This run uses the ASAP7 PDK with modified .lib files. The gates' delay, capacitance and power values were changed, so the results differ from those of the original ASAP7. The other PDK files (.lef, .gds, wire RC) are unchanged.

### src/rtl/game_pkg.sv
// Shared encodings for the brick-breaker game-flow controller and its testbench.
package game_pkg;

    typedef enum logic [2:0] {
        IDLE  = 3'd0,
        SERVE = 3'd1,
        PLAY  = 3'd2,
        PAUSE = 3'd3,
        LOST  = 3'd4,
        CLEAR = 3'd5,
        OVER  = 3'd6
    } phase_t;

    localparam logic [3:0] KEY_NONE  = 4'd0;
    localparam logic [3:0] KEY_LEFT  = 4'd4;
    localparam logic [3:0] KEY_RIGHT = 4'd6;
    localparam logic [3:0] KEY_START = 4'd10;

    localparam int         BRICK_COUNT = 56;
    localparam logic [2:0] MAX_LEVEL   = 3'd7;

endpackage

### src/rtl/game_sequencer_if.sv
// Signal bundle between the keypad/collision side and the game sequencer.
interface game_sequencer_if;
    import game_pkg::*;

    logic                   tick;
    logic [3:0]             control;
    logic                   ball_lost;
    logic [BRICK_COUNT-1:0] bricks;

    logic                   ball_step;
    logic                   plate_step;
    logic                   ball_init;
    logic                   bricks_init;
    logic                   score_clear;
    logic [2:0]             phase;
    logic [1:0]             lives;
    logic [2:0]             level;
    logic                   game_over;

    modport master (
        output tick, control, ball_lost, bricks,
        input  ball_step, plate_step, ball_init, bricks_init, score_clear,
        input  phase, lives, level, game_over
    );

    modport slave (
        input  tick, control, ball_lost, bricks,
        output ball_step, plate_step, ball_init, bricks_init, score_clear,
        output phase, lives, level, game_over
    );

endinterface

### src/rtl/game_sequencer_step_timer.sv
// Tick-driven modulo counter: emits a one-clock step every `period` unfrozen ticks.
module step_timer (
    input  logic       clock,
    input  logic       reset,
    input  logic       tick,
    input  logic       freeze,
    input  logic       clear,
    input  logic [7:0] period,
    output logic       step
);

    logic [7:0] cnt_q;

    // >= rather than == so a shortened period never lets the count run past it
    always_ff @(posedge clock) begin
        if (reset) begin
            cnt_q <= '0;
            step  <= 1'b0;
        end else begin
            step <= 1'b0;
            if (clear) begin
                cnt_q <= '0;
            end else if (tick && !freeze) begin
                if (cnt_q >= period - 8'd1) begin
                    cnt_q <= '0;
                    step  <= 1'b1;
                end else begin
                    cnt_q <= cnt_q + 8'd1;
                end
            end
        end
    end

endmodule

### src/rtl/game_sequencer.sv
// Game-flow controller: phase FSM, lives/level tracking and tick-derived ball/plate step enables.
module game_sequencer
    import game_pkg::*;
#(
    parameter int BALL_BASE_PERIOD = 50,
    parameter int BALL_PERIOD_DEC  = 5,
    parameter int BALL_MIN_PERIOD  = 10,
    parameter int PLATE_PERIOD     = 10,
    parameter int SERVE_TICKS      = 100,
    parameter int START_LIVES      = 3
) (
    input  logic             clock,
    input  logic             reset,
    game_sequencer_if.slave  bus
);

    // Floor is applied before the subtraction so high levels cannot wrap the period.
    function automatic logic [7:0] ball_period_f(input logic [2:0] lvl);
        logic [7:0] prod;
        logic [7:0] diff;
        prod = 8'(lvl) * 8'(BALL_PERIOD_DEC);
        if (prod >= 8'(BALL_BASE_PERIOD)) return 8'(BALL_MIN_PERIOD);
        diff = 8'(BALL_BASE_PERIOD) - prod;
        return (diff < 8'(BALL_MIN_PERIOD)) ? 8'(BALL_MIN_PERIOD) : diff;
    endfunction

    phase_t      state_q, state_d;
    logic        start_q;
    logic        press;
    logic [1:0]  lives_q;
    logic [2:0]  level_q;
    logic [15:0] serve_cnt;
    logic        bricks_empty;
    logic        serve_last;

    logic        start_game, play_run, serve_done;
    logic        ball_init_d, bricks_init_d, score_clear_d;
    logic        ball_init_q, bricks_init_q, score_clear_q;
    logic [7:0]  ball_period;

    assign press        = (bus.control == KEY_START) && !start_q;
    assign bricks_empty = (bus.bricks == '0);
    assign serve_last   = (serve_cnt == 16'd1);
    assign ball_period  = ball_period_f(level_q);

    always_ff @(posedge clock) begin
        if (reset) state_q <= IDLE;
        else       state_q <= state_d;
    end

    always_comb begin
        state_d = state_q;
        case (state_q)
            IDLE:    if (press) state_d = SERVE;
            SERVE:   if (bus.tick && serve_last) state_d = PLAY;
            PLAY: begin
                if (bus.ball_lost)  state_d = LOST;
                else if (bricks_empty) state_d = CLEAR;
                else if (press)     state_d = PAUSE;
            end
            PAUSE:   if (press) state_d = PLAY;
            LOST:    state_d = (lives_q > 2'd1) ? SERVE : OVER;
            CLEAR:   state_d = SERVE;
            OVER:    if (press) state_d = IDLE;
            default: state_d = IDLE;
        endcase
    end

    always_comb begin
        start_game    = (state_q == IDLE) && press;
        ball_init_d   = start_game || (state_q == CLEAR) ||
                        ((state_q == LOST) && (lives_q > 2'd1));
        bricks_init_d = start_game || (state_q == CLEAR);
        score_clear_d = start_game;
        play_run      = (state_q == PLAY) && (state_d == PLAY);
        serve_done    = (state_q == SERVE) && bus.tick && serve_last;
    end

    // Every ball placement (start, life lost, level clear) also restarts the serve hold.
    always_ff @(posedge clock) begin
        if (reset) begin
            start_q       <= 1'b0;
            lives_q       <= '0;
            level_q       <= '0;
            serve_cnt     <= '0;
            ball_init_q   <= 1'b0;
            bricks_init_q <= 1'b0;
            score_clear_q <= 1'b0;
        end else begin
            start_q       <= (bus.control == KEY_START);
            ball_init_q   <= ball_init_d;
            bricks_init_q <= bricks_init_d;
            score_clear_q <= score_clear_d;
            if (start_game) begin
                lives_q <= 2'(START_LIVES);
                level_q <= '0;
            end else if (state_q == LOST) begin
                lives_q <= (lives_q > 2'd1) ? lives_q - 2'd1 : 2'd0;
            end else if ((state_q == CLEAR) && (level_q != MAX_LEVEL)) begin
                level_q <= level_q + 3'd1;
            end
            if (ball_init_d) begin
                serve_cnt <= 16'(SERVE_TICKS);
            end else if ((state_q == SERVE) && bus.tick && (serve_cnt != '0)) begin
                serve_cnt <= serve_cnt - 16'd1;
            end
        end
    end

    step_timer u_ball_timer (
        .clock  (clock),
        .reset  (reset),
        .tick   (bus.tick),
        .freeze (!play_run),
        .clear  (serve_done),
        .period (ball_period),
        .step   (bus.ball_step)
    );

    step_timer u_plate_timer (
        .clock  (clock),
        .reset  (reset),
        .tick   (bus.tick),
        .freeze (!play_run),
        .clear  (serve_done),
        .period (8'(PLATE_PERIOD)),
        .step   (bus.plate_step)
    );

    assign bus.phase       = state_q;
    assign bus.lives       = lives_q;
    assign bus.level       = level_q;
    assign bus.game_over   = (state_q == OVER);
    assign bus.ball_init   = ball_init_q;
    assign bus.bricks_init = bricks_init_q;
    assign bus.score_clear = score_clear_q;

endmodule

### src/flat_wrapper.sv
// flat-port wrapper written by rule: the top's interface ports become plain ports
module game_sequencer_flat import game_pkg::*;
#(
    parameter int BALL_BASE_PERIOD = 50,
    parameter int BALL_PERIOD_DEC  = 5,
    parameter int BALL_MIN_PERIOD  = 10,
    parameter int PLATE_PERIOD     = 10,
    parameter int SERVE_TICKS      = 100,
    parameter int START_LIVES      = 3
)
  (clock, reset, bus_tick, bus_control, bus_ball_lost, bus_bricks, bus_ball_step, bus_plate_step, bus_ball_init, bus_bricks_init, bus_score_clear, bus_phase, bus_lives, bus_level, bus_game_over);
  game_sequencer_if bus_i ();
  input  logic clock;
  input  logic reset;
  input wire logic [$bits(bus_i.tick)-1:0] bus_tick;
  input wire logic [$bits(bus_i.control)-1:0] bus_control;
  input wire logic [$bits(bus_i.ball_lost)-1:0] bus_ball_lost;
  input wire logic [$bits(bus_i.bricks)-1:0] bus_bricks;
  output wire logic [$bits(bus_i.ball_step)-1:0] bus_ball_step;
  output wire logic [$bits(bus_i.plate_step)-1:0] bus_plate_step;
  output wire logic [$bits(bus_i.ball_init)-1:0] bus_ball_init;
  output wire logic [$bits(bus_i.bricks_init)-1:0] bus_bricks_init;
  output wire logic [$bits(bus_i.score_clear)-1:0] bus_score_clear;
  output wire logic [$bits(bus_i.phase)-1:0] bus_phase;
  output wire logic [$bits(bus_i.lives)-1:0] bus_lives;
  output wire logic [$bits(bus_i.level)-1:0] bus_level;
  output wire logic [$bits(bus_i.game_over)-1:0] bus_game_over;
  assign bus_i.tick = bus_tick;
  assign bus_i.control = bus_control;
  assign bus_i.ball_lost = bus_ball_lost;
  assign bus_i.bricks = bus_bricks;
  assign bus_ball_step = bus_i.ball_step;
  assign bus_plate_step = bus_i.plate_step;
  assign bus_ball_init = bus_i.ball_init;
  assign bus_bricks_init = bus_i.bricks_init;
  assign bus_score_clear = bus_i.score_clear;
  assign bus_phase = bus_i.phase;
  assign bus_lives = bus_i.lives;
  assign bus_level = bus_i.level;
  assign bus_game_over = bus_i.game_over;
  game_sequencer #(.BALL_BASE_PERIOD(BALL_BASE_PERIOD), .BALL_PERIOD_DEC(BALL_PERIOD_DEC), .BALL_MIN_PERIOD(BALL_MIN_PERIOD), .PLATE_PERIOD(PLATE_PERIOD), .SERVE_TICKS(SERVE_TICKS), .START_LIVES(START_LIVES)) u_core (.clock(clock), .reset(reset), .bus(bus_i));
endmodule
### config.mk
export PLATFORM = asap7
export DESIGN_NAME = game_sequencer_flat
export DESIGN_NICKNAME = d
export VERILOG_FILES = /design/src/rtl/game_pkg.sv /design/src/rtl/game_sequencer_if.sv /design/src/rtl/game_sequencer_step_timer.sv /design/src/rtl/game_sequencer.sv /design/src/flat_wrapper.sv
export SDC_FILE = /design/constraint.sdc
export NUM_CORES = 1
export LEC_CHECK = 0
export ABC_AREA = 1
export BUFFER_PORTS_ARGS = -buffer_cell BUFx4_ASAP7_75t_R
export CORE_ASPECT_RATIO = 1.75
export CORE_MARGIN = 0.5
export CORE_UTILIZATION = 52
export CORNER = WC
export DETAILED_ROUTE_END_ITERATION = 10
export HOLD_SLACK_MARGIN = 10.0
export PLACE_DENSITY = 0.77
export SLEW_MARGIN = 25
export SYNTH_ARGS = -nofsm -noshare
export SYNTH_HDL_FRONTEND = slang
export SYNTH_SLANG_ARGS = --single-unit
export WC_NLDM_LIB_FILES = /design/modified/asap7sc7p5t_AO_RVT_SS_nldm_211120.lib /design/modified/asap7sc7p5t_INVBUF_RVT_SS_nldm_220122.lib /design/modified/asap7sc7p5t_OA_RVT_SS_nldm_211120.lib /design/modified/asap7sc7p5t_SIMPLE_RVT_SS_nldm_211120.lib /design/modified/asap7sc7p5t_SEQ_RVT_SS_nldm_220123.lib
### constraint.sdc
# times in ps, capacitances in fF
create_clock -name clock -period 310 [get_ports clock]
set_input_delay 77.5 -clock clock [delete_from_list [all_inputs] [get_ports clock]]
set_output_delay 77.5 -clock clock [all_outputs]
set_load 5 [all_outputs]
### asap7_excerpts/config.mk
# Some lines of asap7/config.mk
# A value set with ?= is a default, which the design's own settings replace.
export DONT_USE_CELLS          = *x1p*_ASAP7* *xp*_ASAP7*
export DONT_USE_CELLS          += SDF* ICG*
export IO_PLACER_H             ?= M4
export IO_PLACER_V             ?= M5
export MIN_ROUTING_LAYER       ?= M2
export MIN_CLK_ROUTING_LAYER   ?= M4
export MAX_ROUTING_LAYER       ?= M7
### asap7_excerpts/tech.lef
# Some lines of asap7/lef/asap7_tech_1x_201209.lef
LAYER M1
  TYPE ROUTING ;
  DIRECTION VERTICAL ;
  PITCH 0.036 ;
  WIDTH 0.018 ;
END M1
LAYER M2
  TYPE ROUTING ;
  DIRECTION HORIZONTAL ;
  WIDTH 0.018 ;
  PITCH 0.045 0.036 ;
END M2
LAYER M3
  TYPE ROUTING ;
  DIRECTION VERTICAL ;
  PITCH 0.036 ;
  WIDTH 0.018 ;
END M3
LAYER M4
  TYPE ROUTING ;
  DIRECTION HORIZONTAL ;
  PITCH 0.048 ;
  WIDTH 0.024 ;
END M4
LAYER M5
  TYPE ROUTING ;
  DIRECTION VERTICAL ;
  PITCH 0.048 ;
  WIDTH 0.024 ;
END M5
LAYER M6
  TYPE ROUTING ;
  DIRECTION HORIZONTAL ;
  PITCH 0.064 ;
  WIDTH 0.032 ;
END M6
LAYER M7
  TYPE ROUTING ;
  DIRECTION VERTICAL ;
  PITCH 0.064 ;
  WIDTH 0.032 ;
  TYPE ROUTING ;
  DIRECTION VERTICAL ;
END M7
# Some lines of asap7/lef/asap7sc7p5t_28_R_1x_220121a.lef
SITE asap7sc7p5t
  CLASS CORE ;
  SIZE 0.054 BY 0.270 ;
END asap7sc7p5t
### asap7_excerpts/setRC.tcl
# Some lines of asap7/setRC.tcl
# Resistance in kohm and capacitance in fF, per um of wire. Final timing uses extracted values instead.
set_layer_rc -layer M2 -resistance 4.62311E-02 -capacitance 1.84542E-01
set_layer_rc -layer M3 -resistance 3.63251E-02 -capacitance 1.53955E-01
set_layer_rc -layer M4 -resistance 2.03083E-02 -capacitance 1.89434E-01
set_layer_rc -layer M5 -resistance 1.93005E-02 -capacitance 1.71593E-01
set_layer_rc -layer M6 -resistance 1.18619E-02 -capacitance 1.76146E-01
set_layer_rc -layer M7 -resistance 1.25311E-02 -capacitance 1.47030E-01
set_wire_rc -signal -resistance 3.23151E-02 -capacitance 1.73323E-01
set_wire_rc -clock -resistance 5.13971E-02 -capacitance 1.44549E-01
### asap7_excerpts/modified/cells.lib
/* Modified .lib (not the original ASAP7 values) */
/* Excerpt of the modified library that the flow read. It holds, for a selection of cell families,
   the type with the most total area after synthesis of run 1. It also covers part of the worst
   setup path after layout of run 1. Some of that path's arcs have their delay table, with only the
   index points near the path's slews and loads. Further tables are examples, with their first few
   index points only. All files have the units and conditions of the first. Everything else is left
   out. */
/* /design/modified/asap7sc7p5t_AO_RVT_SS_nldm_211120.lib (modified) */
library (asap7sc7p5t_AO_RVT_SS_nldm_211120) {
  delay_model : table_lookup;
  capacitive_load_unit (1,ff);
  leakage_power_unit : "1pW";
  time_unit : "1ps";
  voltage_unit : "1V";
  input_threshold_pct_fall : 50;
  input_threshold_pct_rise : 50;
  nom_voltage : 0.63;
  output_threshold_pct_fall : 50;
  output_threshold_pct_rise : 50;
  slew_lower_threshold_pct_fall : 10;
  slew_lower_threshold_pct_rise : 10;
  slew_upper_threshold_pct_fall : 90;
  slew_upper_threshold_pct_rise : 90;
  lu_table_template (delay_template_7x7_x1) {
    variable_1 : input_net_transition;
    variable_2 : total_output_net_capacitance;
  }
  cell (AOI21x1_ASAP7_75t_R) {
    area : 0.11664;
    leakage_power () {
      value : 1609.81;
    }
    pin (Y) {
      direction : output;
      function : "(!A1 * !B) + (!A2 * !B)";
      timing () {
        related_pin : "A1";
        timing_sense : negative_unate;
        timing_type : combinational;
        cell_rise (delay_template_7x7_x1) {
          index_1 ("5, 10");
          index_2 ("0.36, 0.72, 1.44");
          values ( \
            "6.74492, 8.12151, 10.772", \
            "7.4107, 8.79732, 11.4862" \
          );
        }
      }
    }
    pin (A1) {
      direction : input;
      capacitance : 1.23534;
    }
    pin (A2) {
      direction : input;
      capacitance : 1.06242;
    }
    pin (B) {
      direction : input;
      capacitance : 1.27962;
    }
  }
}
/* /design/modified/asap7sc7p5t_INVBUF_RVT_SS_nldm_220122.lib (modified) */
library (asap7sc7p5t_INVBUF_RVT_SS_nldm_211120) {
  lu_table_template (delay_template_7x7_x1) {
    variable_1 : input_net_transition;
    variable_2 : total_output_net_capacitance;
  }
  cell (BUFx6f_ASAP7_75t_R) {
    area : 0.1458;
    leakage_power () {
      value : 7864.22;
    }
    pin (Y) {
      direction : output;
      function : "A";
      timing () {
        related_pin : "A";
        timing_sense : positive_unate;
        timing_type : combinational;
        cell_rise (delay_template_7x7_x1) {
          index_1 ("20, 40");
          index_2 ("2.88, 5.76, 11.52");
          values ( \
            "25.8294, 29.548, 36.145", \
            "32.3525, 36.0475, 42.7395" \
          );
        }
      }
    }
    pin (A) {
      direction : input;
      capacitance : 1.43263;
    }
  }
  cell (INVx1_ASAP7_75t_R) {
    area : 0.04374;
    leakage_power () {
      value : 728.373;
    }
    pin (Y) {
      direction : output;
      function : "!A";
    }
    pin (A) {
      direction : input;
      capacitance : 0.555615;
    }
  }
  cell (INVx5_ASAP7_75t_R) {
    area : 0.10206;
    pin (Y) {
      direction : output;
      function : "!A";
      timing () {
        related_pin : "A";
        timing_sense : negative_unate;
        timing_type : combinational;
        cell_rise (delay_template_7x7_x1) {
          index_1 ("20, 40, 80");
          index_2 ("2.88, 5.76, 11.52");
          values ( \
            "12.1128, 15.9532, 22.6941", \
            "16.0209, 21.4041, 29.4994", \
            "20.9426, 28.3563, 39.8123" \
          );
        }
      }
    }
    pin (A) {
      direction : input;
      capacitance : 2.58988;
    }
  }
}
/* /design/modified/asap7sc7p5t_OA_RVT_SS_nldm_211120.lib (modified) */
library (asap7sc7p5t_OA_RVT_SS_nldm_211120) {
  lu_table_template (delay_template_7x7_x1) {
    variable_1 : input_net_transition;
    variable_2 : total_output_net_capacitance;
  }
  cell (OAI21x1_ASAP7_75t_R) {
    area : 0.11664;
    leakage_power () {
      value : 1470.09;
    }
    pin (Y) {
      direction : output;
      function : "(!A1 * !A2) + (!B)";
      timing () {
        related_pin : "A1";
        timing_sense : negative_unate;
        timing_type : combinational;
        cell_rise (delay_template_7x7_x1) {
          index_1 ("5, 10, 20");
          index_2 ("0.72, 1.44, 2.88");
          values ( \
            "8.6139, 11.2793, 16.5283", \
            "9.41805, 12.0708, 17.3576", \
            "11.1426, 13.802, 19.0985" \
          );
        }
      }
    }
    pin (A1) {
      direction : input;
      capacitance : 1.13106;
    }
    pin (A2) {
      direction : input;
      capacitance : 0.961804;
    }
    pin (B) {
      direction : input;
      capacitance : 1.28432;
    }
  }
}
/* /design/modified/asap7sc7p5t_SIMPLE_RVT_SS_nldm_211120.lib (modified) */
library (asap7sc7p5t_SIMPLE_RVT_SS_nldm_211120) {
  lu_table_template (delay_template_7x7_x1) {
    variable_1 : input_net_transition;
    variable_2 : total_output_net_capacitance;
  }
  power_lut_template (power_template_7x7_x1) {
    variable_1 : input_transition_time;
    variable_2 : total_output_net_capacitance;
  }
  cell (AND3x1_ASAP7_75t_R) {
    area : 0.08748;
    leakage_power () {
      value : 1507.8;
    }
    pin (Y) {
      direction : output;
      function : "(A * B * C)";
    }
    pin (A) {
      direction : input;
      capacitance : 0.471854;
    }
    pin (B) {
      direction : input;
      capacitance : 0.439574;
    }
    pin (C) {
      direction : input;
      capacitance : 0.438895;
    }
  }
  cell (AND3x4_ASAP7_75t_R) {
    area : 0.20412;
    pin (Y) {
      direction : output;
      function : "(A * B * C)";
      timing () {
        related_pin : "B";
        timing_sense : positive_unate;
        timing_type : combinational;
        cell_rise (delay_template_7x7_x1) {
          index_1 ("20, 40");
          index_2 ("2.88, 5.76, 11.52");
          values ( \
            "45.4615, 52.3497, 63.8974", \
            "50.8723, 57.7338, 69.2194" \
          );
        }
      }
    }
    pin (A) {
      direction : input;
      capacitance : 0.7995;
    }
    pin (B) {
      direction : input;
      capacitance : 0.76337;
    }
    pin (C) {
      direction : input;
      capacitance : 0.790771;
    }
  }
  cell (MAJx2_ASAP7_75t_R) {
    area : 0.13122;
    leakage_power () {
      value : 3148.06;
    }
    pin (Y) {
      direction : output;
      function : "(A * B) + (A * C) + (B * C)";
      timing () {
        related_pin : "A";
        timing_sense : positive_unate;
        timing_type : combinational;
        cell_rise (delay_template_7x7_x1) {
          index_1 ("5, 10");
          index_2 ("1.44, 2.88, 5.76");
          values ( \
            "17.7576, 21.0557, 26.7671", \
            "18.6118, 21.9008, 27.6191" \
          );
        }
      }
    }
    pin (A) {
      direction : input;
      capacitance : 0.655938;
    }
    pin (B) {
      direction : input;
      capacitance : 1.23455;
    }
    pin (C) {
      direction : input;
      capacitance : 1.04149;
    }
  }
  cell (NAND2x1_ASAP7_75t_R) {
    area : 0.08748;
    leakage_power () {
      value : 775.124;
    }
    pin (Y) {
      direction : output;
      function : "(!A) + (!B)";
      timing () {
        related_pin : "A";
        timing_sense : negative_unate;
        timing_type : combinational;
        cell_rise (delay_template_7x7_x1) {
          index_1 ("5, 10, 20");
          index_2 ("0.72, 1.44");
          values ( \
            "15.2472, 20.0818", \
            "16.9219, 21.7981", \
            "20.5254, 25.372" \
          );
        }
      }
      internal_power () {
        related_pin : "B";
        rise_power (power_template_7x7_x1) {
          index_1 ("5, 10, 20");
          index_2 ("0.72, 1.44");
          values ( \
            "0.191994, 0.197999", \
            "0.184109, 0.191628", \
            "0.177986, 0.182042" \
          );
        }
      }
    }
    pin (A) {
      direction : input;
      capacitance : 0.91565;
    }
    pin (B) {
      direction : input;
      capacitance : 0.9152;
    }
  }
  cell (NOR2x1_ASAP7_75t_R) {
    area : 0.08748;
    leakage_power () {
      value : 1082.02;
    }
    pin (Y) {
      direction : output;
      function : "(!A * !B)";
      timing () {
        related_pin : "A";
        timing_sense : negative_unate;
        timing_type : combinational;
        cell_rise (delay_template_7x7_x1) {
          index_1 ("5, 10");
          index_2 ("0.72, 1.44, 2.88");
          values ( \
            "13.2475, 17.6651, 26.4038", \
            "14.798, 19.2483, 28.023" \
          );
        }
      }
      internal_power () {
        related_pin : "B";
        rise_power (power_template_7x7_x1) {
          index_1 ("5, 10, 20");
          index_2 ("0.72, 1.44, 2.88");
          values ( \
            "0.182644, 0.185302, 0.186762", \
            "0.177747, 0.180936, 0.183603", \
            "0.173797, 0.176391, 0.180373" \
          );
        }
      }
    }
    pin (A) {
      direction : input;
      capacitance : 0.799174;
    }
    pin (B) {
      direction : input;
      capacitance : 0.812306;
    }
  }
  cell (OR3x1_ASAP7_75t_R) {
    area : 0.08748;
    leakage_power () {
      value : 1357.97;
    }
    pin (Y) {
      direction : output;
      function : "(A) + (B) + (C)";
      timing () {
        related_pin : "A";
        timing_sense : positive_unate;
        timing_type : combinational;
        cell_rise (delay_template_7x7_x1) {
          index_1 ("5, 10, 20");
          index_2 ("0.72, 1.44");
          values ( \
            "11.9355, 14.9592", \
            "13.0175, 16.0561", \
            "15.1754, 18.1978" \
          );
        }
      }
    }
    pin (A) {
      direction : input;
      capacitance : 0.494261;
    }
    pin (B) {
      direction : input;
      capacitance : 0.459813;
    }
    pin (C) {
      direction : input;
      capacitance : 0.460282;
    }
  }
  cell (XOR2x2_ASAP7_75t_R) {
    area : 0.16038;
    leakage_power () {
      value : 3028.21;
    }
    pin (Y) {
      direction : output;
      function : "(A * !B) + (!A * B)";
      timing () {
        related_pin : "A";
        timing_sense : positive_unate;
        timing_type : combinational;
        when : "!B";
        cell_rise (delay_template_7x7_x1) {
          index_1 ("5, 10");
          index_2 ("1.44, 2.88");
          values ( \
            "32.3966, 38.3846", \
            "33.8251, 39.8003" \
          );
        }
      }
    }
    pin (A) {
      direction : input;
      capacitance : 0.771002;
    }
    pin (B) {
      direction : input;
      capacitance : 0.820052;
    }
  }
}
/* /design/modified/asap7sc7p5t_SEQ_RVT_SS_nldm_220123.lib (modified) */
library (asap7sc7p5t_SEQ_RVT_SS_nldm_220123) {
  lu_table_template (delay_template_7x7) {
    variable_1 : input_net_transition;
    variable_2 : total_output_net_capacitance;
  }
  power_lut_template (passive_power_template_7x1) {
    variable_1 : input_transition_time;
  }
  cell (DFFHQNx1_ASAP7_75t_R) {
    area : 0.2916;
    leakage_power () {
      value : 2801.93;
    }
    pin (QN) {
      direction : output;
      function : "IQN";
      timing () {
        related_pin : "CLK";
        timing_sense : non_unate;
        timing_type : rising_edge;
        cell_fall (delay_template_7x7) {
          index_1 ("20, 40, 80");
          index_2 ("1.44, 2.88, 5.76");
          values ( \
            "49.6073, 57.4562, 68.8878", \
            "53.7039, 61.5546, 72.9882", \
            "60.0822, 67.9296, 79.362" \
          );
        }
      }
    }
    pin (CLK) {
      direction : input;
      capacitance : 0.527033;
      internal_power () {
        when : "(!D * !QN)";
        fall_power (passive_power_template_7x1) {
          index_1 ("5, 10");
          values ( \
            "0.726596, 0.72321" \
          );
        }
      }
    }
    pin (D) {
      direction : input;
      capacitance : 0.619177;
    }
    ff (IQN,IQNN) {
      clocked_on : "CLK";
      next_state : "!D";
    }
  }
}
Results with the modified .lib:
* Yosys cells after proc, flatten, opt, wreduce, memory -nomap -nowiden *
Cells that the tools add are included.

cells by class
  add/subtract/negate cells = 7
  multipliers = 1
  order comparisons = 5
  equality and inequality tests = 10
  muxes and demuxes = 22
  bitwise operators = 2
  reduce and logical (&&, ||, !) cells = 23

operator list
  operator                                                    count
  logical NOT 56 bit                                          1
  2-to-1 mux 8 bit                                            5
  2-to-1 mux 3 bit                                            8
  one-hot mux 3 bit (7 select lines)                          1
  adder 8 x 1 -> 8 bit, second input constant                 2
  equality test 16 x 1 -> 1 bit, second input constant        1
  nonzero test 16 bit                                         1
  subtractor 16 x 1 -> 16 bit, second input constant          1
  2-to-1 mux 7 bit                                            2
  logical AND 1 bit                                           10
  equality test 3 x 2 -> 1 bit, second input constant         3
  equality test 3 bit, second input constant                  3
  >= comparator 8 x 4 -> 1 bit, second input constant         1
  >= comparator 8 bit                                         1
  less-than comparator 8 x 4 -> 1 bit, second input constant  1
  subtractor 8 x 1 -> 8 bit, second input constant            1
  subtractor 6 x 6 -> 7 bit, first input constant             1
  >= comparator 6 bit, second input constant                  1
  multiplier 3 x 3 -> 6 bit, second input constant            1
  2-to-1 mux 2 bit                                            3
  OR reduction 2 bit                                          3
  equality test 4 bit, second input constant                  1
  nonzero test 2 bit                                          2
  adder 3 x 1 -> 3 bit, second input constant                 1
  other kinds (11)                                            15

storage, ports and cells
  register bits after elaboration = 46
  input bits = 64

* Logic depth before layout (Yosys ltp) *
Gate-level depths: netlist of run 1.

  depth after elaboration = 11
  gate-level depth with buffers = 10
  gate-level depth less buffers = 9

* Hierarchy *
A second synthesis of run 1 with hierarchy kept.

second synthesis, totals
  cells, all modules = 480
  area total of the unflattened synthesis = 55.594 µm²

by module, submodules not included
  module          instances  cells each  area each (µm²)  sequential area each (µm²)
  game_sequencer  1          264         29.495           8.165
  step_timer      2          108         13.049           2.624

* Worst setup path before layout of run 1 *
Ideal clock, no wire load.

  path type = register to register
  start point = register u_core.level_q[0], in the netlist u_core.bus.level[0]
  end point = register u_core.u_ball_timer.cnt_q[0]
  setup time = 17.3 ps
  arrival = 287.1 ps
  required time = 292.7 ps
  setup slack = 5.6 ps
  cell stages (with the launch flop) = 10
  buffers on the path = 0
  clock period less this slack = 304.4 ps
  cells stage by stage = DFFHQNx1 -> INVx1 -> FAx1 -> INVx1 -> OA22x2 -> AOI21x1 -> OAI21x1 -> OR2x2 -> OR3x1 -> AOI21x1

on the way
  longest elaborated chain between the ends = 8
  elaborated cells between the ends (all ways) = 10
  classes of those cells = add/sub: 2; mul: 1; order compare: 3; mux: 4

RTL lines
  item                                 RTL line                         RTL
  start: declaration                   game_sequencer.sv:31             logic [2:0] level_q;
  start signal: assignment             game_sequencer.sv:100            level_q <= level_q + 3'd1;
  multiplier 3 x 3 -> 6 bit (*)        game_sequencer.sv:21             prod = 8'(lvl) * 8'(BALL_PERIOD_DEC);
  subtractor 6 x 6 -> 7 bit            game_sequencer.sv:23             diff = 8'(BALL_BASE_PERIOD) - prod;
  less-than comparator 8 x 4 -> 1 bit  game_sequencer.sv:24             return (diff < 8'(BALL_MIN_PERIOD)) ? 8'(BALL_MIN_PERIOD) : diff;
  2-to-1 mux 8 bit                     game_sequencer.sv:24
  2-to-1 mux 8 bit (*)                 game_sequencer.sv:23
  subtractor 8 x 1 -> 8 bit (*)        game_sequencer_step_timer.sv:24  if (cnt_q >= period - 8'd1) begin
  >= comparator 8 bit (*)              game_sequencer_step_timer.sv:24
  2-to-1 mux 8 bit (*)                 game_sequencer_step_timer.sv:24
  end signal: assignment               game_sequencer_step_timer.sv:28  cnt_q <= cnt_q + 8'd1;
  end: declaration                     game_sequencer_step_timer.sv:12  logic [7:0] cnt_q;

Mark *: on every way between the ends. The rest lies on a longest branch, timed or not.
A chain may end at the register's enable or synchronous reset.

* Worst setup path in the final report of run 1 *
  start point = register u_core.state_q[2], in the netlist u_core.bus.phase[2]
  end point = output bus_game_over

on the way
  longest elaborated chain between the ends = 1

RTL lines
  item                      RTL line               RTL
  start: declaration        game_sequencer.sv:27   phase_t state_q, state_d;
  start signal: assignment  game_sequencer.sv:48   else state_q <= state_d;
  equality test 3 bit       game_sequencer.sv:133  assign bus.game_over = (state_q == OVER);
  end: declaration          flat_wrapper.sv:27     output wire logic [$bits(bus_i.game_over)-1:0] bus_game_over;

No other way between the ends.

* The excerpt's cells in the synthesized netlist of run 1 *
cells by type
  library cell                   count  area of all instances (µm²)
  DFFHQNx1                       40     11.664
  NOR2x1                         41     3.587
  NAND2x1                        34     2.974
  AOI21x1                        25     2.916
  OR3x1                          33     2.887
  INVx1                          47     2.056
  OAI21x1                        17     1.983
  AND3x1                         8      0.700
  BUFx6f                         3      0.437
  XOR2x2                         2      0.321
  MAJx2                          2      0.262
  INVx5                          1      0.102
  types not in the excerpt (26)  98     10.089
  total                          351    39.978

* Worst setup path after layout of run 1, arc by arc *
With extracted wires. A load is pins plus wire; the timer also models wire resistance, so a delay can differ from the table's value at that load.

launch
  path type = register to output
  clock arrival at the launching flip-flop = 82.7 ps

arc by arc
  library cell  pins       edges         wire delay to the input (ps)  input transition (ps)  fanout  output load (fF)  arc delay (ps)
  DFFHQNx1      CLK to QN  rise to fall  0.0                           38.1                   4       4.82              68.6
  INVx5         A to Y     fall to rise  0.7                           46.3                   3       3.46              17.7
  AND3x4        B to Y     rise to rise  0.6                           21.3                   2       2.50              44.8
  BUFx6f        A to Y     rise to rise  0.4                           22.2                   1       5.07              29.2

end of the path
  arrival = 245.1 ps
  required time = 232.5 ps
  setup slack = -12.6 ps

Results with the modified .lib:
==> results of run 1 <==
[sequential cells by signal (all words and copies together), names as in the netlist]
name,flops
u_core.serve_cnt,16
u_core.start_q,1
u_core.bus.score_clear,1
u_core.bus.bricks_init,1
u_core.u_plate_timer.cnt_q,4
u_core.bus.phase,3
u_core.u_ball_timer.step,1
u_core.u_plate_timer.step,1
u_core.bus.lives,2
u_core.u_ball_timer.cnt_q,6
u_core.bus.level,3
u_core.bus.ball_init,1
[cell usage in the layout (no fill, tap or decap), types with 2 or more instances in the layout]
cell type	instances
OAI21x1	17
BUFx3	5
NOR2x1	41
AO22x1	2
AND3x4	2
AOI211x1	4
BUFx2	21
AND2x2	6
OR3x1	33
OR4x1	3
INVx2	5
MAJx2	2
XOR2x2	2
NAND2x1	34
DFFHQNx1	40
AO21x1	24
AND3x1	8
INVx3	4
OR4x2	2
INVx1	45
OA21x2	8
OR2x2	25
BUFx4	79
BUFx6f	10
AOI21x1	25
NOR3x1	2
[kinds of logic after synthesis]
logic type | share of synthesized area (%)
AND/OR/NAND/NOR | 37.35
adder cells (fa/ha/maj) | 1.167
XOR/XNOR | 0.8023
AO/OA/AOI/OAI | 22.87
flip-flops | 29.18
buffers and inverters | 8.643
[power by group through the flow]
| stage | Combinational (mW) | Sequential (mW) | Clock (mW) |
|---|---|---|---|
| after floorplan | 0.0253 | 0.205 | 0 |
| after global routing | 0.0581 | 0.196 | 0.0875 |
| after detailed placement | 0.0549 | 0.205 | 0 |
| after CTS | 0.0553 | 0.196 | 0.0843 |
| after global placement | 0.0545 | 0.205 | 0 |
| final | 0.0562 | 0.197 | 0.0819 |
[what timing repair did]
item | CTS | global route
pin swaps | 0 | 3
cloned | 0 | 2
setup endpoints to repair | 3 | 17
setup buffers | 7 | 6
gates resized for setup | 6 | 8
endpoints found under the hold margin | 0 | 0
[stage by stage]
stage	util (%)	hold slack [ps]	power, mW	worst slack (ps)	instances
3_5_place_dp	68.50	55.63	0.2598	-40.33	523
2_1_floorplan	-	53.78	0.2301	5.611	351
5_1_grt	71.64	26.60	0.3420	-20.51	546
6_report	71.64	29.91	0.3347	-12.61	546
3_3_place_gp	68.50	54.90	0.2594	-35.19	523
4_1_cts	70.43	28.06	0.3360	-12.22	538
[critical path, cell delays in order, from the launching register on]
cell,delay [ps]
DFFHQNx1,69
INVx5,18
AND3x4,45
BUFx6f,29
[per-layer routing]
| metal | vias to the layer above | global-route usage [%] |
|---|---|---|
| M1 | 1358 | - |
| M6 | 0 | 0 |
| M7 | - | 0 |
| M5 | 0 | 5.966 |
| M4 | 92 | 1.706 |
| M3 | 142 | 23.12 |
| M2 | 1607 | 16.90 |
[area by class of cell]
| cell class | instances | area share [%] |
|---|---|---|
| clock buffers | 5 | 0.9534 |
| clock inverters | 3 | 0.3814 |
| repair buffers | 111 | 20.73 |
| well taps | 84 | 4.576 |
| multi-input cells | 250 | 46.83 |
| flip-flops and latches | 40 | 21.79 |
| inverters | 53 | 4.740 |
[worst paths after layout]
kind	start	end	slack [ps]	cells past startpoint
min reg2reg	u_core.serve_cnt[9]	u_core.serve_cnt[9]	55	2
max reg2reg	u_core.bus.phase[2]	u_core.u_plate_timer.cnt_q[0]	-9	10
max	u_core.bus.phase[2]	bus_game_over	-13	3
min	reset	u_core.serve_cnt[2]	30	2
==> qor.txt, run 1 <==
Detail Route Antenna Nets = 0
Int Pwr = 269.6 uW
CTS Hold Bufs = 0
Detailed Routing Iterations Pass 1 = 3
Initial Util = 53.51%
post-synth cell types = 38
register bit count reported by yosys = 40
arrival time worst endpoint = 245 ps
Fin Setup TNS = -61.69 ps
failing checks = setup timing
# setup viols final = 11
die height = 12.60 um
cell area after synthesis = 39.98 um^2
Switching Power = 64.29 uW
kind of start point of the critical path = flop
max cap viols = 0
status = complete, but fails checks
combinational share of power = 16.8%
sequential power share = 58.7%
RSZ-0062 raised after global routing = true
routed wire length = 763 um
Post-DP HPWL = 638.5 um
top cell type's share of synthesized area = 29.18%
worst-skew pair later-pin latency = 84 ps
worst-path fanout max = 4
largest net degree at the start of global routing = 13
minimum clock period = 322.6 ps
CTS tree = built
Worst slew margin = 76.36%
power share of the clock group = 24.5%
all-layer global routing usage = 9.931%
pwr dens = 6253 nW/um^2
fill cell count = 441
Worst-path clk slew = 40 ps
first-pass GRT wire length = 1244 um
Vias/cell = 5.859
DIE AREA = 96.11 um^2
register area share after synthesis = 29.18%
Synth-to-Final Area Change = 33.88%
drt drc = 0
wl on M2 = 231 um
Clock Skews = 5.736 ps
cell taking the most area after synthesis = DFFHQNx1
Slew @ Worst Pin = 75.65 ps
share of layout cells above drive strength 1 = 39.39%
Die X = 7.628 um
Core ar. = 74.71 um^2
final worst slack = -12.61 ps
Nets = 526
I/O Buffers = 77
fin area = 53.52 um^2
static leakage = 850.5 nW
count leader, synth = INVx1
ys flop type = DFFHQNx1
Critical Path Sink Type = primary output
FF+latch area = 11.66 um^2
worst vdd ir = 2342 uV
Rows = 42
Min-Delay Path Class = in2reg
DR iter-0 viols = 32
GP Congestion = 0.5439
clk sink count = 40
vias in the first global route = 3266
CTS Buf Count = 5
antenna cells = 0
GRT overflow = 0
Fin. Hold Viols = 0
Net Count, Synth = 416
H-tree levels = 2
Mapped Cells = 351
top sig layer = M5
fmax = 3.100 GHz
Synth Area per Inst = 0.1139 um^2
clk buf depth = 2
period utilisation layout = 104.1%
CP required = 233 ps
DR vias = 3199
DP Area = 51.18 um^2
Synth async-reset ratio = 0%
synth top area cells = DFFHQNx1 29%, NOR2x1 9.0%, NAND2x1 7.4%
Avg WL per Cell = 1.397 um
DR WL M3 = 426 um
Root Driver = BUFx4
multi-input logic area = 25.06 um^2
io pins = 78
crit path kind = reg2out
Slew Viols, Final = 0
WL M4 = 32 um
Synth warnings = 1
top cells by count, synth = 47 x INVx1, 41 x NOR2x1, 40 x DFFHQNx1
Switching Share = 19.21%
Note: power is estimated with default switching activity, not from simulation.
==> run 2, diff against run 1 <==
ABC_AREA = default   (was 1)
HOLD_SLACK_MARGIN = default   (was 10.0)
MAX_ROUTING_LAYER = M5   (was default)
PLACE_DENSITY = 0.79   (was 0.77)
Results with the modified .lib:
==> qor.txt, run 2 <==
pwr dens = 6260 nW/um^2
io pins = 78
GRT overflow = 0
vias in the first global route = 2982
Core ar. = 60.94 um^2
pre-CTS WS = -93.78 ps
first-pass GRT wire length = 1197 um
ys flop type = DFFHQNx1
Fin. Hold Viols = 0
Fin Setup TNS = -1348 ps
arrival time worst endpoint = 466 ps
Vias/cell = 6.040
period utilisation layout = 127.0%
Post-DP HPWL = 569.3 um
antenna cells = 0
cell taking the most area after synthesis = DFFHQNx1
count leader, synth = DFFHQNx1
worst vdd ir = 2157 uV
share of layout cells above drive strength 1 = 58.00%
Net Count, Synth = 322
clk buf depth = 2
failing checks = setup timing
Mapped Cells = 257
Buf/Inv on CP = 0
routed wire length = 736 um
Most common cell on crit path = AND4x2
crit path kind = reg2reg
H-tree levels = 2
Critical Path Sink Type = flop
Critical Path, Cell by Cell = AND4x1 > AND4x2 > AND4x2 > AND3x1 > AND2x2 > XNOR2x1 > AND2x4
cell area after synthesis = 32.66 um^2
register bit count reported by yosys = 40
total chip power = 308.9 uW
kind of start point of the critical path = flop
Initial Util = 53.59%
static leakage = 895.7 nW
Nets = 465
Synth-to-Final Area Change = 51.07%
most frequent cells in the layout = 72 x BUFx4, 52 x BUFx2, 40 x DFFHQNx1
I/O Buffers = 77
RSZ-0062 raised after global routing = true
die height = 11.48 um
Min-Delay Path Class = in2reg
register area share after synthesis = 35.71%
max cap viols = 0
DIE AREA = 80.27 um^2
CTS tree = built
CTS Buf Count = 5
Synth async-reset ratio = 0%
Rows = 38
fill cell count = 298
Slew @ Worst Pin = 95.46 ps
minimum clock period = 393.6 ps
top cell type's share of synthesized area = 35.71%
fmax = 2.541 GHz
final worst slack = -83.60 ps
Slew Viols, Final = 0
# setup viols final = 34
Regs by FF count = u_core.serve_cnt (16), u_core.u_ball_timer.cnt_q (6), u_core.u_plate_timer.cnt_q (4)
largest reg by FF count = u_core.serve_cnt
commonest non-fill, non-tap cell in the layout = BUFx4
top cells by count, synth = 40 x DFFHQNx1, 28 x INVx1, 20 x AND3x1
cell family contributing the most delay on the critical path = simple AND/OR/NAND/NOR gates
clk sink count = 40
Clock Skews = 10.80 ps
GP Congestion = 0.6623
Synth warnings = 1
Detailed Routing Iterations Pass 1 = 2
Avg WL per Cell = 1.546 um
max incr delay on CP = 60 ps
drt drc = 0
status = complete, but fails checks
worst-skew pair later-pin latency = 88 ps
all-layer global routing usage = 15.07%
synth top area cells = DFFHQNx1 36%, OA21x2 5.9%, AND3x1 5.4%
Worst slew margin = 70.17%
DR vias = 2875
Synth Area per Inst = 0.1271 um^2
worst-path fanout max = 3
DR iter-0 viols = 27
Critical Path Slowest Stage Cell = AND4x2
CP required = 382 ps
Detail Route Antenna Nets = 0
Root Driver = BUFx2
post-synth cell types = 32
Worst-path clk slew = 66 ps
Die X = 6.990 um
largest net degree at the start of global routing = 13
number of flip-flops in the largest register = 16
==> run 2: timing repair <==
item,4_1_cts,5_1_grt
gates resized for setup,32,11
hold buffers,0,0
cloned,1,0
setup buffers,9,11
pin swaps,7,8
endpoints found under the setup margin,34,37
==> run 2: cell families after synthesis <==
group | synth area share [%]
xor+xnor | 6.518
fa+ha+maj | 1.830
simple gates | 34.55
buf+inv | 5.268
compound gates | 16.12
flops | 35.71
==> run 2: layer usage <==
metal / track usage [%] / share of wire, % / wire, um
M4: 2.871 / 6.0 / 44
M3: 26.75 / 55 / 408
M2: 22.34 / 36 / 265
M7: - / 0 / 0
M5: 3.573 / 2.3 / 17
M6: - / 0 / 0
==> run 2: cell type report <==
cell class / instances / area, um^2 / area share [%]
flip-flops and latches: 40 / 11.66 / 23.64
clock buffers: 5 / 0.3645 / 0.7388
well taps: 76 / 2.216 / 4.492
multi-input cells: 183 / 20.16 / 40.87
inverters: 29 / 1.443 / 2.926
clock inverters: 2 / 0.1750 / 0.3546
repair buffers: 141 / 13.31 / 26.98
==> run 2: stage by stage <==
stage	instances	cell area [um^2]	utilization (%)	hold slack, ps
after floorplan	257	32.98	-	52.38
after global placement	448	45.85	75.24	55.29
after detailed placement	448	45.85	75.24	56.31
after CTS	465	48.22	79.11	29.73
after global routing	476	49.34	80.96	26.41
final	476	49.34	80.96	32.08
==> run 2: power by group <==
group	total, mW	switching (mW)	internal [mW]
Sequential	0.196	0.000727	0.195
Combinational	0.0445	0.0118	0.0319
Clock	0.0687	0.0452	0.0235
Total	0.309	0.0577	0.250
==> run 2: final timing paths <==
kind                                              startpoint                           end  slack (ps)  depth (start not counted)
worst min register to register  u_core.u_ball_timer.cnt_q[5]  u_core.u_ball_timer.cnt_q[5]          55                          1
worst min-delay path                                   reset  u_core.u_ball_timer.cnt_q[5]          32                          3
worst max-delay path                     u_core.serve_cnt[6]          u_core.serve_cnt[11]         -84                          7
worst max register to register           u_core.serve_cnt[6]          u_core.serve_cnt[11]         -84                          7
==> run 2: worst reg2reg max path, stage delays in order (launching register included) <==
cell and delay (ps):
DFFHQNx1 56, AND4x1 56, AND4x2 58, AND4x2 60, AND3x1 47, AND2x2 36, XNOR2x1 33, AND2x4 32
==> run 3, diff against run 2 <==
CORE_ASPECT_RATIO = 0.7   (was 1.75)
Results with the modified .lib:
==> qor.txt, run 3 (synthesis gave the netlist of run 2 again) <==
Clock Skews = 12.61 ps
CTS Buf Count = 5
all-layer global routing usage = 15.78%
GRT overflow = 0
worst-skew pair later-pin latency = 89 ps
share of layout cells above drive strength 1 = 56.82%
number of flip-flops in the largest register = 16
Min-Delay Path Class = in2reg
CTS tree = built
most frequent cells in the layout = 72 x BUFx4, 44 x BUFx2, 40 x DFFHQNx1
Nets = 460
worst vdd ir = 2559 uV
kind of start point of the critical path = flop
# setup viols final = 33
Regs by FF count = u_core.serve_cnt (16), u_core.u_ball_timer.cnt_q (6), u_core.u_plate_timer.cnt_q (4)
status = complete, but fails checks
max cap viols = 0
DR vias = 2940
sequential power share = 62.1%
Fin. Hold Viols = 0
routed wire length = 765 um
Worst-path clk slew = 72 ps
Fin Setup TNS = -1294 ps
period utilisation layout = 128.8%
final worst slack = -89.39 ps
Worst slew margin = 73.25%
GP Congestion = 0.7197
crit path kind = reg2reg
worst-path fanout max = 4
combinational share of power = 14.3%
failing checks = setup timing
static leakage = 888.3 nW
antenna cells = 0
DR WL M3 = 357 um
total chip power = 315.2 uW
arrival time worst endpoint = 474 ps
H-tree levels = 2
first-pass GRT wire length = 1247 um
fin util = 79.36%
RSZ-0062 raised after global routing = true
worst hold slack = 42.51 ps
DIE AREA = 79.90 um^2
pwr dens = 6523 nW/um^2
Post-DP HPWL = 582.1 um
Synth-to-Final Area Change = 47.95%
drt drc = 0
fin area = 48.32 um^2
commonest non-fill, non-tap cell in the layout = BUFx4
clk buf depth = 2
minimum clock period = 399.4 ps
Avg WL per Cell = 1.723 um
power share of the clock group = 23.6%
Core ar. = 60.89 um^2
clk sink count = 40
wl on M2 = 310 um
Rows = 24
I/O Buffers = 77
die height = 7.630 um
Vias/cell = 6.622
Root Driver = BUFx2
WL M4 = 79 um
Slew Viols, Final = 0
Critical Path Sink Type = flop
DR iter-0 viols = 61
CP required = 384 ps
Switching Share = 19.33%
vias in the first global route = 2932
io pins = 78
Die X = 10.47 um
DP Area = 45.27 um^2
fmax = 2.504 GHz
Initial Util = 53.64%
Switching Power = 60.93 uW
largest reg by FF count = u_core.serve_cnt
Detail Route Antenna Nets = 0
Slew @ Worst Pin = 85.60 ps
Detailed Routing Iterations Pass 1 = 4
largest net degree at the start of global routing = 14
Int Pwr = 253.3 uW
==> run 3: routing by layer <==
layer | track usage, % | vias up | share of wire [%]
M4 | 4.637 | 28 | 10
M2 | 28.53 | 1511 | 41
M3 | 23.33 | 206 | 47
M5 | 2.917 | 0 | 2.4
M1 | - | 1195 | -
M6 | - | 0 | 0
M7 | - | - | 0
==> run 3: final timing paths <==
check / start / to / slack (ps) / depth (start not counted)
max: u_core.serve_cnt[3] / u_core.serve_cnt[11] / -89 / 7
min: bus_control[2] / u_core.start_q / 43 / 3
max reg2reg: u_core.serve_cnt[3] / u_core.serve_cnt[11] / -89 / 7
min reg2reg: u_core.u_ball_timer.cnt_q[5] / u_core.u_ball_timer.cnt_q[5] / 55 / 1
==> run 3: worst max-delay path, stage by stage, from the launching register on <==
cell and delay (ps):
DFFHQNx1 58, AND4x1 53, AND4x2 58, AND4x2 65, AND3x1 49, AND2x2 37
XNOR2x1 32, AND2x4 31
==> run 3: power groups by stage <==
stage / clock, mW / sequential [mW] / combinational, mW
3_5_place_dp: 0 / 0.204 / 0.0430
2_1_floorplan: 0 / 0.204 / 0.0132
5_1_grt: 0.0771 / 0.196 / 0.0465
6_report: 0.0742 / 0.196 / 0.0452
4_1_cts: 0.0739 / 0.196 / 0.0442
3_3_place_gp: 0 / 0.204 / 0.0427
==> run 3: cell type report <==
| type | instances | area, um^2 |
|---|---|---|
| Clock inverter | 3 | 0.2624 |
| Sequential cell | 40 | 11.66 |
| Clock buffer | 5 | 0.3645 |
| Tap cell | 48 | 1.400 |
| Fill cell | 305 | 12.57 |
| Timing Repair Buffer | 136 | 13.05 |
| Inverter | 29 | 1.429 |
| Multi-Input combinational cell | 183 | 20.15 |
==> run 3: metrics by stage <==
stage                     worst slack (ps)  instances
after global placement              -88.86        422
after floorplan                     -80.47        257
after CTS                           -86.52        439
after global routing                -99.16        444
after detailed placement            -90.21        422
final                               -89.39        444
==> run 3: timing repair <==
item                       in CTS  in global routing
gates cloned                    1                  0
resized for setup              29                 13
setup endpoints to repair      33                 34
pin swaps                       7                  4
setup buffers                   8                  5
hold buffers                    0                  0
